`src/rtl/rhythm_pkg.sv`:
```
// Shared class encoding and helpers for the rhythm classifier and its
// persistence filter.
package rhythm_pkg;

  typedef enum logic [1:0] {
    CLS_NORMAL = 2'd0,
    CLS_AF     = 2'd1,
    CLS_VF     = 2'd2
  } cls_e;

  function automatic logic [31:0] sat_sub(input logic [31:0] a, input logic [31:0] b);
    return (a > b) ? (a - b) : 32'd0;
  endfunction

  // Bit order is {VF, AF, NORMAL}.
  function automatic logic [2:0] cls_onehot(input cls_e c);
    case (c)
      CLS_NORMAL: return 3'b001;
      CLS_AF:     return 3'b010;
      CLS_VF:     return 3'b100;
      default:    return 3'b000;
    endcase
  endfunction

endpackage

```
`src/rtl/persistence_filter.sv`:
```
// Debounce stage: a class change is taken only after the raw class has
// differed from the current class consistently for P consecutive steps.
module persistence_filter
  import rhythm_pkg::*;
#(
  parameter int CNT_WIDTH    = 4,
  parameter int VF_IMMEDIATE = 0
) (
  input  logic                 clk,
  input  logic                 rstn,
  input  logic                 step_i,
  input  cls_e                 rc_i,
  input  cls_e                 s_i,
  input  logic [CNT_WIDTH-1:0] p_i,
  output logic                 take_o,
  output cls_e                 next_o
);

  cls_e                 cand_q, cand_d;
  logic [CNT_WIDTH-1:0] cnt_q, cnt_d, cnt_new;

  always_comb begin
    cand_d  = cand_q;
    cnt_new = cnt_q;
    if (rc_i == s_i) begin
      cnt_new = '0;
    end else if (rc_i == cand_q) begin
      cnt_new = (cnt_q == {CNT_WIDTH{1'b1}}) ? cnt_q : cnt_q + CNT_WIDTH'(1);
    end else begin
      cand_d  = rc_i;
      cnt_new = CNT_WIDTH'(1);
    end
    // >= so that lowering P below the running count fires on the next match
    take_o = step_i && (rc_i != s_i) &&
             ((cnt_new >= p_i) || ((VF_IMMEDIATE != 0) && (rc_i == CLS_VF)));
    cnt_d  = take_o ? '0 : cnt_new;
    next_o = rc_i;
  end

  always_ff @(posedge clk or negedge rstn) begin
    if (!rstn) begin
      cand_q <= CLS_NORMAL;
      cnt_q  <= '0;
    end else if (step_i) begin
      cand_q <= cand_d;
      cnt_q  <= cnt_d;
    end
  end

endmodule

```
`src/rtl/rhythm_classifier.sv`:
```
// Registered normal/AF/VF classifier with hysteresis, persistence filtering
// and a sticky VF alarm.
module rhythm_classifier
  import rhythm_pkg::*;
#(
  parameter int DATA_WIDTH   = 16,
  parameter int CNT_WIDTH    = 4,
  parameter int VF_IMMEDIATE = 0
) (
  input  logic                  clk,
  input  logic                  rstn,
  input  logic                  en,
  input  logic                  xin_valid,
  input  logic [DATA_WIDTH-1:0] xin,
  input  logic [DATA_WIDTH-1:0] thr1,
  input  logic [DATA_WIDTH-1:0] thr2,
  input  logic [DATA_WIDTH-1:0] hyst,
  input  logic [CNT_WIDTH-1:0]  persist,
  input  logic                  alarm_ack,
  output logic                  out_valid,
  output logic                  normal,
  output logic                  AF,
  output logic                  VF,
  output logic                  class_change,
  output logic                  alarm,
  output logic                  thr_err
);

  logic                  accept, thr_bad, step, take;
  logic [DATA_WIDTH-1:0] lo1, lo2;
  logic [CNT_WIDTH-1:0]  p_eff;
  cls_e                  rc, next_cls;
  cls_e                  state_q, state_d;
  logic                  primed_q, primed_d;
  logic                  alarm_q, alarm_d;
  logic [2:0]            oh_q, oh_d;
  logic                  ov_q, cc_q, terr_q;

  assign accept = en && xin_valid;
  assign thr_bad = thr1 > thr2;
  assign step = accept && !thr_bad;
  assign p_eff = (persist == '0) ? CNT_WIDTH'(1) : persist;
  assign lo1 = DATA_WIDTH'(sat_sub(32'(thr1), 32'(hyst)));
  assign lo2 = DATA_WIDTH'(sat_sub(32'(thr2), 32'(hyst)));

  // Upward moves use thr1/thr2 directly; downward moves need to clear lo1/lo2.
  always_comb begin
    rc = CLS_NORMAL;
    case (state_q)
      CLS_AF: begin
        if (xin > thr2)       rc = CLS_VF;
        else if (xin <= lo1)  rc = CLS_NORMAL;
        else                  rc = CLS_AF;
      end
      CLS_VF: begin
        if (xin > lo2)        rc = CLS_VF;
        else if (xin <= lo1)  rc = CLS_NORMAL;
        else                  rc = CLS_AF;
      end
      default: begin
        if (xin > thr2)       rc = CLS_VF;
        else if (xin > thr1)  rc = CLS_AF;
        else                  rc = CLS_NORMAL;
      end
    endcase
  end

  persistence_filter #(
    .CNT_WIDTH    (CNT_WIDTH),
    .VF_IMMEDIATE (VF_IMMEDIATE)
  ) u_filter (
    .clk    (clk),
    .rstn   (rstn),
    .step_i (step),
    .rc_i   (rc),
    .s_i    (state_q),
    .p_i    (p_eff),
    .take_o (take),
    .next_o (next_cls)
  );

  always_comb begin
    state_d  = take ? next_cls : state_q;
    primed_d = primed_q | step;
    alarm_d  = alarm_q;
    if (alarm_ack && (state_q != CLS_VF)) alarm_d = 1'b0;
    if (take && (next_cls == CLS_VF))     alarm_d = 1'b1;
    oh_d = primed_d ? cls_onehot(state_d) : 3'b000;
  end

  always_ff @(posedge clk or negedge rstn) begin
    if (!rstn) begin
      state_q  <= CLS_NORMAL;
      primed_q <= 1'b0;
      alarm_q  <= 1'b0;
      oh_q     <= 3'b000;
      ov_q     <= 1'b0;
      cc_q     <= 1'b0;
      terr_q   <= 1'b0;
    end else begin
      state_q  <= state_d;
      primed_q <= primed_d;
      alarm_q  <= alarm_d;
      oh_q     <= oh_d;
      ov_q     <= step;
      cc_q     <= take;
      terr_q   <= accept && thr_bad;
    end
  end

  assign out_valid    = ov_q;
  assign normal       = oh_q[0];
  assign AF           = oh_q[1];
  assign VF           = oh_q[2];
  assign class_change = cc_q;
  assign alarm        = alarm_q;
  assign thr_err      = terr_q;

endmodule

```
`config.mk`:
```
export PLATFORM = asap7
export DESIGN_NAME = rhythm_classifier
export DESIGN_NICKNAME = d
export VERILOG_FILES = /design/src/rtl/rhythm_pkg.sv /design/src/rtl/persistence_filter.sv /design/src/rtl/rhythm_classifier.sv
export SDC_FILE = /design/constraint.sdc
export NUM_CORES = 1
export LEC_CHECK = 0
export BUFFER_PORTS_ARGS = -buffer_cell BUFx2_ASAP7_75t_R
export CAP_MARGIN = 40
export CORE_ASPECT_RATIO = 0.5
export CORE_UTILIZATION = 40
export CORNER = TC
export CTS_CLUSTER_SIZE = 20
export DETAILED_ROUTE_END_ITERATION = 7
export REMOVE_ABC_BUFFERS = 1
export SYNTH_ARGS = -nofsm -noshare
export SYNTH_HDL_FRONTEND = slang
export SYNTH_SLANG_ARGS = --single-unit
```
`constraint.sdc`:
```
# times in ps, capacitances in fF
create_clock -name clk -period 860 [get_ports clk]
set_input_delay 43 -clock clk [delete_from_list [all_inputs] [get_ports clk]]
set_output_delay 43 -clock clk [all_outputs]
set_load 3 [all_outputs]
```
==> results by group, run 1 <==
Layout
  • Fin area: 103 µm²
  • Fraction of the core area covered by cells at the end of the flow: 43.3%
  • Share of post-route cells with drive strength above 1: 48.6%
  • Non-Filler Instances: 984
  • Commonest cells after routing, fill and taps aside: 97 x INVx1, 80 x XNOR2x2, 79 x BUFx2, 57 x AND2x2
  • Most common cell after layout, fill and taps aside: INVx1
  • Layout overhead on the synthesized area: 5.26%
  • Number of nets in the layout: 981
  • Fill count: 1264
  • Diodes inserted: 0

Clocking
  • Number of buffers added to fix hold violations after cts: 0
  • CTS tree: done
  • Register clock-pin slew on the reported worst setup and hold paths: 14 ps
  • H-tree lvl count: 1
  • Number of clock sinks seen by CTS: 16
  • Maximum number of buffers from clock root to sink: 2
  • Resized Gates After CTS: 0
  • Clock Latency Late Sink: 44 ps
  • Clk root buf: BUFx8
  • Number of buffers added by the clock tree synthesis step: 3
  • Setup bufs post-CTS: 0

Run status
  • Run status: completed

Yosys
  • Post-Synthesis Mean Instance Area: 0.115 µm²
  • Share of flip-flops with an asynchronous set or reset: 100%
  • Synth Cell Area: 98.1 µm²
  • Cell count after synthesis: 855
  • Synthesis warning total: 1
  • Most common flop cell mapped by yosys: DFFASRHQNx1
  • Seq cells post-synth: 16
  • Register area share after synthesis: 6.18%
  • Number of distinct standard cells referenced by the synthesized netlist: 51

Critical path
  • Capturing element type of the critical path: register
  • Critical Path Start Type: input pin
  • Sequence of cells on the critical path: BUFx2 -> INVx1 -> AND2x2 -> FAx1 -> INVx1 -> MAJx2 -> AOI211x1 -> OA31x2 -> OA33x2 -> AND4x2 -> XNOR2x2 -> OR4x1 -> OR3x1 -> OA21x2 -> AO211x2 -> OA211x2 -> OA211x2 -> AOI22x1 -> OA31x2 -> AO21x1 -> AND4x1 -> AO21x1
  • Crit path required time: 886 ps
  • Register-to-register path setup slack: 374 ps
  • Reg2reg path depth: 12
  • WS Path Type: input pin to register
  • R2R Path Start: state_q[0]$_DFF_PN0_
  • Worst r2r dst: oh_q[0]$_DFF_PN0_
  • Largest fanout on the critical path: 14
  • Master of the slowest instance on the critical path: AND4x2
  • Highest cell delay on the worst timing path: 56 ps
  • Arrival time at the worst endpoint: 789 ps

Floorplanning
  • Die Span Y: 13.1 µm
  • Ports: 80
  • Floorplan row count: 40
  • Die area: 316 µm²
  • Area of the core: 239 µm²
  • Horizontal die dimension: 24.1 µm
  • Starting Density: 41.1%

Route
  • Drc violations: 0
  • Number of DRC violations after detailed-routing iteration 0: 159
  • Iteration count of the initial detailed-routing pass: 4
  • Number of antenna-violating nets in the routed design: 0
  • Routed wire length: 2580 µm
  • Vias after detailed routing: 8453
  • Vias per cell: 8.59
  • Routed length per placed instance: 2.62 µm

STA
  • Shortest period the worst path allows: 762 ps
  • Setup Viol. Count Final: 0
  • RSZ-0062 raised after global routing: no
  • Hold Fails Final Rpt: 0
  • Remaining max-slew budget at the tightest pin: 63.3%
  • Clock Skew: 1.64 ps
  • Worst Setup Slack, final: 97.9 ps
  • Total count of max-transition violations in the final report: 0
  • Worst slew pin tran: 117 ps
  • Max Clk Rate: 1310 MHz
  • Tcrit/Tclk final: 88.6%
  • Total negative slack for setup checks: 0 ps

Pwr
  • Worst ir drop on vdd: 2650 µV
  • Power density over cell area: 2550 mW/mm²
  • Standby leakage power: 76.1 nW

Placed design
  • DP Cell Count: 980
  • Routability-driven placement congestion ratio: 0.635
  • PortBufs: 79
  • Placed wire-length estimate after detailed placement: 2190 µm
  • Placed Instance Area: 103 µm²
  • Worst setup timing slack at the placement stage: 57.6 ps

Global routing
  • GRT Residual Overflow: 0
  • Maximum number of pins on one net before global-route repair: 17
  • Total global routing track utilization: 9.52%
  • Number of global-route vias before repair: 7392
  • Wire length of the first global-routing pass: 3850 µm

Run
  • MaxCap Viol Count: 0

Min path
  • Hold crit path type: input pin to asynchronous set/reset pin
synth_stat cells (all sizes together) (4+ instances only):
master / n / area, µm²
MAJ: 42 / 5.51
AO21: 57 / 5.04
INV: 98 / 4.33
AO31: 12 / 2.80
OA211: 31 / 3.62
OA222: 4 / 0.700
AND5: 7 / 1.17
AOI21: 12 / 1.40
OR4: 10 / 1.02
AO32: 12 / 1.40
XNOR2: 82 / 13.2
AO22: 15 / 1.97
OA31: 11 / 2.41
AND3: 37 / 3.24
NOR2: 23 / 2.01
OA21: 53 / 5.41
AO221: 17 / 2.48
AO211: 7 / 1.63
AOI211: 8 / 1.40
AOI221: 4 / 0.816
AOI22: 7 / 1.02
OR5: 4 / 0.467
NAND2: 42 / 3.73
AND2: 58 / 5.13
NOR3: 8 / 1.28
AND4: 27 / 2.83
OR2: 24 / 2.10
BUF: 49 / 4.29
OR3: 28 / 2.45
DFFASRHQN: 16 / 6.07
OAI21: 20 / 2.33
XOR2: 14 / 2.25
stage by stage:
stage	hold WS (ps)	total power, W
2_1_floorplan	21.8	0.000201
3_3_place_gp	53.9	0.000238
3_5_place_dp	54.3	0.000239
4_1_cts	6.48	0.000263
5_1_grt	5.55	0.000273
6_report	4.45	0.000264
worst max-delay path, delay by kind of cell:
family,cells,cell delay [ps]
compound gates,11,368
buf+inv,3,71
fa+ha+maj,2,58
simple gates,5,200
xor+xnor,1,38
worst max path at each step:
stage | cells after the start | slack (ps) | to | from
6_report | 22 | 98 | oh_q[0]$_DFF_PN0_ | thr2[0]
5_1_grt | 22 | 76 | alarm$_DFFE_PN0P_ | thr2[0]
4_1_cts | 22 | 102 | oh_q[0]$_DFF_PN0_ | thr2[0]
3_5_place_dp | 22 | 58 | oh_q[0]$_DFF_PN0_ | thr2[0]
3_3_place_gp | 22 | 66 | oh_q[0]$_DFF_PN0_ | thr2[0]
2_1_floorplan | 22 | 135 | oh_q[0]$_DFF_PN0_ | thr1[0]
report_power, final:
group / total [W] / internal [W] / switching, W
logic: 0.000207 / 0.000100 / 0.000107
clock network: 0.0000232 / 0.0000157 / 0.00000751
registers: 0.0000338 / 0.0000265 / 0.00000725
total: 0.000264 / 0.000142 / 0.000121
sequential cells by signal (all words and copies together) (netlist names):
name	flops
out_valid	1
oh_q	3
thr_err	1
alarm	1
state_q	2
u_filter.cnt_q	4
class_change	1
u_filter.cand_q	2
primed_q	1
per-layer routing:
metal / GRT usage (%) / up-vias / wire length, µm
M1: - / 3181 / -
M2: 23.8 / 4644 / 1080
M3: 19.6 / 552 / 1220
M4: 1.04 / 74 / 226
M5: 1.28 / 2 / 60
M6: 0 / 0 / 0
M7: 0 / - / 0
cell families after synthesis:
logic type	after synthesis	share of synthesized area, %
xor gates and xnor gates	96	15.7
DFF	16	6.18
and+or+nand+nor	270	26.2
AOI/OAI and AO/OA	280	36.8
other	1	0.0446
adders and majority gates	45	6.24
buffers and inverters	147	8.78
cell type report:
| class | count | area, µm² | area share (%) |
|---|---|---|---|
| Sequential cell | 16 | 6.07 | 5.87 |
| Inverter | 98 | 4.33 | 4.19 |
| Tie cell | 16 | 0.700 | 0.678 |
| Tap cell | 80 | 2.33 | 2.26 |
| Timing Repair Buffer | 79 | 5.76 | 5.58 |
| Clock buffer | 4 | 0.700 | 0.678 |
| Multi-Input combinational cell | 691 | 83.4 | 80.7 |
Note: power is estimated with default switching activity, not from simulation.
==> inputs of run 2 (changes only) <==
- GPL_ROUTABILITY_DRIVEN: default -> 0
- SYNTH_HIERARCHICAL: default -> 1
- SYNTH_MINIMUM_KEEP_SIZE: default -> 0
==> run 2 against run 1 <==
Against the previous run: fmax shrank 3.8%; clock-buffer cell count is the same; utilization shrank 0.089 points; power shrank 4.7%; critical endpoint is now oh_q[1]$_DFF_PN0_.
==> results by group, run 2 <==
Placed design
  • Placed wire-length estimate after detailed placement: 1970 µm (was 2190 µm)
  • PortBufs: 79 (unchanged)
  • Placed Instance Area: 96.1 µm² (was 103 µm²)

Critical path
  • Most frequent CP cell: INVx1
  • Highest cell delay on the worst timing path: 53 ps (was 56 ps)
  • Arrival time at the worst endpoint: 818 ps (was 789 ps)
  • WS Path Type: input pin to register (unchanged)
  • Capturing element type of the critical path: register (unchanged)
  • Crit path required time: 886 ps (about the same)
  • Category of cells accounting for the largest share of critical-path delay: compound AO/OA/AOI/OAI gates (unchanged)
  • Sum of buffers and inverters on the critical path: 5 (was 3)
  • Critical Path Start Type: input pin (unchanged)
  • Master of the slowest instance on the critical path: NAND2x1 (was AND4x2)
  • Largest fanout on the critical path: 10 (was 14)

Yosys
  • Number of distinct standard cells referenced by the synthesized netlist: 52 (was 51)
  • Cell count after synthesis: 791 (was 855)
  • Top-area cell type share of the netlist area: 12.0% (was 13.1%)
  • Most common flop cell mapped by yosys: DFFASRHQNx1 (unchanged)
  • Count leader, synth: INVx1 (unchanged)
  • Register area share after synthesis: 6.66% (was 6.18%)
  • Synthesis warning total: 33 (was 1)
  • Top cells by area, synth: XNOR2x2 12%, DFFASRHQNx1 6.7%, MAJx2 6.2% (was XNOR2x2 13%, DFFASRHQNx1 6.2%, MAJx2 5.6%)
  • Post-Synthesis Mean Instance Area: 0.115 µm² (about the same)
  • Post-synthesis cell type with the largest combined area: XNOR2x2 (unchanged)
  • Seq cells post-synth: 16 (unchanged)
  • Synth Cell Area: 91.1 µm² (was 98.1 µm²)
  • Share of flip-flops with an asynchronous set or reset: 100% (unchanged)
  • Most common library cells after synthesis: 91 x INVx1, 68 x XNOR2x2, 56 x AO21x1 (was 97 x INVx1, 80 x XNOR2x2, 57 x AND2x2)

Global routing
  • Wire length of the first global-routing pass: 3560 µm (was 3850 µm)
  • Total global routing track utilization: 9.22% (was 9.52%)
  • Maximum number of pins on one net before global-route repair: 17 (unchanged)
  • GRT Residual Overflow: 0 (unchanged)
  • Number of global-route vias before repair: 6896 (was 7392)

Layout
  • Fin area: 96.8 µm² (was 103 µm²)
  • Fill count: 1212 (was 1264)
  • Commonest cells after routing, fill and taps aside: 91 x INVx1, 79 x BUFx2, 68 x XNOR2x2, 56 x AO21x1, 52 x AND2x2 (was 97 x INVx1, 80 x XNOR2x2, 79 x BUFx2, 57 x AND2x2)
  • Flip-flop count of the largest register, all copies and words added: 4 (unchanged)
  • Area of the multi-input gates: 76.6 µm² (was 83.4 µm²)
  • Storage element area: 6.07 µm² (unchanged)
  • Largest register by flop count: u_filter/cnt_q (was u_filter.cnt_q)
  • Number of nets in the layout: 922 (was 981)
  • Diodes inserted: 0 (unchanged)
  • Layout overhead on the synthesized area: 6.26% (was 5.26%)
  • Top Registers: u_filter/cnt_q (4), oh_q (3) (was u_filter.cnt_q (4), oh_q (3))
  • Share of post-route cells with drive strength above 1: 46.2% (was 48.6%)
  • Most common cell after layout, fill and taps aside: INVx1 (unchanged)

Floorplanning
  • Starting Density: 40.7% (was 41.1%)
  • Ports: 80 (unchanged)
  • Area of the core: 224 µm² (was 239 µm²)
  • Die area: 296 µm² (was 316 µm²)
  • Horizontal die dimension: 23.3 µm (was 24.1 µm)
  • Die Span Y: 12.7 µm (was 13.1 µm)
  • Floorplan row count: 39 (was 40)

Clocking
  • H-tree lvl count: 1 (unchanged)
  • Clock Latency Late Sink: 43 ps (was 44 ps)
  • Number of buffers added to fix hold violations after cts: 0 (unchanged)
  • Number of buffers added by the clock tree synthesis step: 3 (unchanged)
  • Clk root buf: BUFx8 (unchanged)
  • Register clock-pin slew on the reported worst setup and hold paths: 13 ps (was 14 ps)
  • Number of clock sinks seen by CTS: 16 (unchanged)
  • CTS tree: done (unchanged)
  • Maximum number of buffers from clock root to sink: 2 (unchanged)
  • Resized Gates After CTS: 0 (unchanged)
  • Setup bufs post-CTS: 0 (unchanged)

Route
  • Routed length per placed instance: 2.51 µm (was 2.62 µm)
  • Vias after detailed routing: 7711 (was 8453)
  • Number of antenna-violating nets in the routed design: 0 (unchanged)
  • Routed wire length: 2320 µm (was 2580 µm)
  • Iteration count of the initial detailed-routing pass: 4 (unchanged)
  • Vias per cell: 8.35 (was 8.59)
  • Number of DRC violations after detailed-routing iteration 0: 179 (was 159)
  • Drc violations: 0 (unchanged)

Pwr
  • Worst ir drop on vdd: 1290 µV (was 2650 µV)
  • Combinational share of power: 77.9% (was 78.4%)
  • Design internal power: 0.000140 W (was 0.000142 W)
  • Standby leakage power: 69.5 nW (was 76.1 nW)
  • Part of the total power dissipated in sequential elements: 12.9% (was 12.8%)
  • Power density over cell area: 2600 mW/mm² (was 2550 mW/mm²)
  • Switching power of the nets: 0.000111 W (was 0.000121 W)
  • Switching Fraction: 44.2% (was 46.0%)
  • Clock group share of total power: 9.2% (was 8.8%)

STA
  • Total count of max-transition violations in the final report: 0 (unchanged)
  • Hold Fails Final Rpt: 0 (unchanged)
  • Max Clk Rate: 1260 MHz (was 1310 MHz)
  • Setup Viol. Count Final: 0 (unchanged)
  • Total negative slack for setup checks: 0 ps (unchanged)
  • Shortest period the worst path allows: 792 ps (was 762 ps)
  • Clock Skew: 1.27 ps (was 1.64 ps)
  • Remaining max-slew budget at the tightest pin: 69.9% (was 63.3%)
  • Worst slew pin tran: 96.2 ps (was 117 ps)
  • Tcrit/Tclk final: 92.1% (was 88.6%)
  • RSZ-0062 raised after global routing: no (unchanged)

Min path
  • Hold crit path type: input pin to asynchronous set/reset pin (unchanged)

Run status
  • Run status: completed (unchanged)

Run
  • MaxCap Viol Count: 0 (unchanged)
## run 2: changes by cell type in the layout (fill, tap and decap cells not counted), sizes merged, moves of 6 or more
| cell | delta |
|---|---|
| OA21 | -25 |
| OR2 | -16 |
| AOI21 | +12 |
| NOR2 | -12 |
| XOR2 | +12 |
| BUF | +8 |
| OAI21 | -8 |
| NAND2 | +7 |
| OA211 | -7 |
| XNOR2 | -7 |
| INV | -6 |
## run 2: logic make-up (layout without fill, tap and decap cells)
logic type | after synthesis | count (layout) | share of synthesized area, %
fa+ha+maj | 45 | 45 | 6.64
other cells | 2 | 16 | 0.0960
xor+xnor | 101 | 101 | 17.9
simple gates | 246 | 246 | 25.4
flops | 16 | 16 | 6.66
buf+inv | 142 | 183 | 9.20
compound gates | 239 | 239 | 34.1
## run 2: worst paths after layout
kind,startpoint,endpoint,slack [ps],cells after the start
setup reg to reg,state_q[1]$_DFF_PN0_,oh_q[1]$_DFF_PN0_,319,17
setup / recovery,thr2[0],oh_q[1]$_DFF_PN0_,68,26
min in group clk,en,thr_err$_DFF_PN0_,17,2
max in group asynchronous,rstn,u_filter/cnt_q[0]$_DFFE_PN0P_,837,1
hold / removal,rstn,out_valid$_DFF_PN0_,6,1
hold reg to reg,primed_q$_DFF_PN0_,primed_q$_DFF_PN0_,57,1
## run 2: layout make-up
cell class / count / area share [%]
multi-input combinational: 631 / 79.1
timing repair buffer: 87 / 6.67
sequential: 16 / 6.27
inverter: 92 / 4.17
tap: 78 / 2.35
clock buffer: 4 / 0.723
tie: 16 / 0.723
## run 2: per-stage QoR
step                setup WS, ps  utilization, %  power [W]  std cells  hold slack, ps
floorplan                   76.0               -   0.000192        755            21.8
global placement            37.1            42.9   0.000226        920            54.0
detailed placement          27.0            42.9   0.000228        920            54.5
CTS                         73.3            43.2   0.000251        924            6.90
global route                46.1            43.2   0.000261        924            6.77
finish                      68.0            43.2   0.000251        924            5.95
## run 2: power by group through the flow
stage | Sequential, W | Clock (W) | Combinational, W
after floorplan | 0.0000319 | 0 | 0.000160
after global placement | 0.0000328 | 0 | 0.000194
after detailed placement | 0.0000329 | 0 | 0.000195
after CTS | 0.0000325 | 0.0000234 | 0.000196
after global routing | 0.0000328 | 0.0000241 | 0.000204
final | 0.0000325 | 0.0000230 | 0.000196
## run 2: per-layer routing
| layer | track usage [%] | routed length, µm |
|---|---|---|
| M7 | 0 | 2 |
| M5 | 1.66 | 60 |
| M4 | 0.808 | 151 |
| M3 | 18.4 | 1090 |
| M6 | 0 | 0 |
| M2 | 23.8 | 1020 |
==> inputs of run 3 (changes only) <==
- CORE_MARGIN: default -> 0.5
- SETUP_SLACK_MARGIN: default -> 10.0
==> run 3 against run 2 <==
Against the previous run: worst hold slack worse by 0.060 ps; critical endpoint unchanged; sequential power hardly changed; via count is 0.87% lower.
==> results by group, run 3 (synthesized netlist as in run 2, its figures left out) <==
Layout
  • Largest register by flop count: u_filter/cnt_q (unchanged)
  • Commonest cells after routing, fill and taps aside: 91 x INVx1, 79 x BUFx2, 68 x XNOR2x2, 56 x AO21x1, 52 x AND2x2 (unchanged)
  • Fin area: 96.4 µm² (was 96.8 µm²)
  • Most common cell after layout, fill and taps aside: INVx1 (unchanged)
  • Number of nets in the layout: 918 (was 922)
  • Diodes inserted: 0 (unchanged)
  • Top Registers: u_filter/cnt_q (4), oh_q (3) (unchanged)
  • Layout overhead on the synthesized area: 5.87% (was 6.26%)
  • Share of post-route cells with drive strength above 1: 46.0% (was 46.2%)
  • Flip-flop count of the largest register, all copies and words added: 4 (unchanged)

Critical path
  • Highest cell delay on the worst timing path: 54 ps (was 53 ps)
  • Most frequent CP cell: INVx1 (unchanged)
  • Largest fanout on the critical path: 10 (unchanged)
  • Reg2reg path depth: 17 (unchanged)
  • Sum of buffers and inverters on the critical path: 5 (unchanged)
  • Crit path required time: 886 ps (about the same)
  • Arrival time at the worst endpoint: 820 ps (was 818 ps)
  • WS Path Type: input pin to register (unchanged)
  • Logic depth of the worst path, buffers included: 26 (unchanged)
  • Capturing element type of the critical path: register (unchanged)
  • Critical Path Start Type: input pin (unchanged)
  • Category of cells accounting for the largest share of critical-path delay: compound AO/OA/AOI/OAI gates (unchanged)
  • Master of the slowest instance on the critical path: OR3x1 (was NAND2x1)

Pwr
  • Total power draw: 0.000251 W (about the same)
  • Power density over cell area: 2600 mW/mm² (about the same)
  • Standby leakage power: 69.0 nW (was 69.5 nW)
  • Worst ir drop on vdd: 1790 µV (was 1290 µV)

STA
  • Worst slack on hold paths: 5.89 ps (was 5.95 ps)
  • Remaining max-slew budget at the tightest pin: 63.7% (was 69.9%)
  • Clock Skew: 1.46 ps (was 1.27 ps)
  • Total count of max-transition violations in the final report: 0 (unchanged)
  • Shortest period the worst path allows: 794 ps (was 792 ps)
  • Worst slew pin tran: 116 ps (was 96.2 ps)
  • Max Clk Rate: 1260 MHz (about the same)
  • Tcrit/Tclk final: 92.3% (was 92.1%)
  • Hold Fails Final Rpt: 0 (unchanged)
  • RSZ-0062 raised after global routing: no (unchanged)
  • Setup Viol. Count Final: 0 (unchanged)
  • Total negative slack for setup checks: 0 ps (unchanged)

Placed design
  • PortBufs: 79 (unchanged)
  • Placed wire-length estimate after detailed placement: 1890 µm (was 1970 µm)
  • Placed Instance Area: 95.7 µm² (was 96.1 µm²)

Route
  • Number of DRC violations after detailed-routing iteration 0: 240 (was 179)
  • Routed length per placed instance: 2.43 µm (was 2.51 µm)
  • M4 layer wire length in the routed design: 212 µm (was 151 µm)
  • M3 WL: 1040 µm (was 1090 µm)
  • M2 wire length: 952 µm (was 1020 µm)
  • Vias per cell: 8.31 (was 8.35)
  • Drc violations: 0 (unchanged)
  • Number of antenna-violating nets in the routed design: 0 (unchanged)
  • Vias after detailed routing: 7644 (was 7711)
  • Routed wire length: 2230 µm (was 2320 µm)
  • Uppermost layer routed: M5 (was M7)
  • Iteration count of the initial detailed-routing pass: 4 (unchanged)

Clocking
  • Resized Gates After CTS: 0 (unchanged)
  • Number of clock sinks seen by CTS: 16 (unchanged)
  • Number of buffers added to fix hold violations after cts: 0 (unchanged)
  • H-tree lvl count: 1 (unchanged)
  • Maximum number of buffers from clock root to sink: 2 (unchanged)
  • Setup bufs post-CTS: 0 (unchanged)
  • Clk root buf: BUFx8 (unchanged)
  • Clock Latency Late Sink: 44 ps (was 43 ps)
  • Register clock-pin slew on the reported worst setup and hold paths: 13 ps (about the same)
  • CTS tree: done (unchanged)
  • Number of buffers added by the clock tree synthesis step: 3 (unchanged)

Min path
  • Hold crit path type: input pin to asynchronous set/reset pin (unchanged)

Run
  • MaxCap Viol Count: 0 (unchanged)

Floorplanning
  • Area of the core: 224 µm² (unchanged)
  • Horizontal die dimension: 22.3 µm (was 23.3 µm)
  • Die Span Y: 11.7 µm (was 12.7 µm)
  • Ports: 80 (unchanged)
  • Floorplan row count: 39 (unchanged)
  • Die area: 261 µm² (was 296 µm²)
  • Starting Density: 40.7% (unchanged)

Run status
  • Run status: completed (unchanged)

Global routing
  • GRT Residual Overflow: 0 (unchanged)
  • Maximum number of pins on one net before global-route repair: 17 (unchanged)
  • Wire length of the first global-routing pass: 3360 µm (was 3560 µm)
  • Total global routing track utilization: 9.94% (was 9.22%)
  • Number of global-route vias before repair: 6522 (was 6896)
[run 3: cell count changes in the layout (fill, tap and decap cells not counted), sizes merged]
cell  delta
BUF      -4
[run 3: metal layers]
| metal | track usage (%) | up-vias |
|---|---|---|
| M1 | - | 2937 |
| M2 | 25.3 | 4207 |
| M3 | 19.6 | 448 |
| M4 | 1.91 | 52 |
| M5 | 1.07 | 0 |
| M6 | 0 | 0 |
| M7 | 0 | - |
[run 3: worst paths after layout]
kind,end,startpoint,slack [ps]
max,oh_q[1]$_DFF_PN0_,thr2[0],66
min,thr_err$_DFF_PN0_,rstn,6
max reg2reg,oh_q[1]$_DFF_PN0_,state_q[1]$_DFF_PN0_,320
min reg2reg,primed_q$_DFF_PN0_,primed_q$_DFF_PN0_,59
max in group asynchronous,oh_q[0]$_DFF_PN0_,rstn,836
min in group clk,thr_err$_DFF_PN0_,en,17
[run 3: final cells by class]
class	count	area [µm²]
flip-flops and latches	16	6.07
multi-input cells	631	76.6
repair buffers	83	6.11
clock buffers	4	0.700
well taps	78	2.27
tie cells	16	0.700
inverters	92	4.04
fillers	1183	128
[run 3: worst register-to-register path, stage delays in order, from the launching register on]
cell and delay (ps):
DFFASRHQNx1 73, INVx1 27, NAND2x1 33, INVx1 14
OA31x2 32, AO32x1 32, AO21x2 32, XOR2x2 30
OA211x2 48, NAND2x2 19, MAJx2 27, AO211x2 32
INVx1 14, INVx1 21, NOR2x1 20, AO21x1 30
INVx1 14, AND3x1 25
[run 3: report_power, final]
part	switching, W	internal (W)	total, W
clock network	0.00000761	0.0000157	0.0000233
registers	0.00000650	0.0000259	0.0000324
logic	0.0000968	0.0000982	0.000195
total	0.000111	0.000140	0.000251
[run 3: through the flow]
| step | utilization, % | setup WS (ps) | std cells |
|---|---|---|---|
| 2_1_floorplan | - | 76.0 | 755 |
| 3_3_place_gp | 42.7 | 36.2 | 916 |
| 3_5_place_dp | 42.7 | 26.6 | 916 |
| 4_1_cts | 43.0 | 73.1 | 920 |
| 5_1_grt | 43.0 | 43.4 | 920 |
| 6_report | 43.0 | 66.2 | 920 |
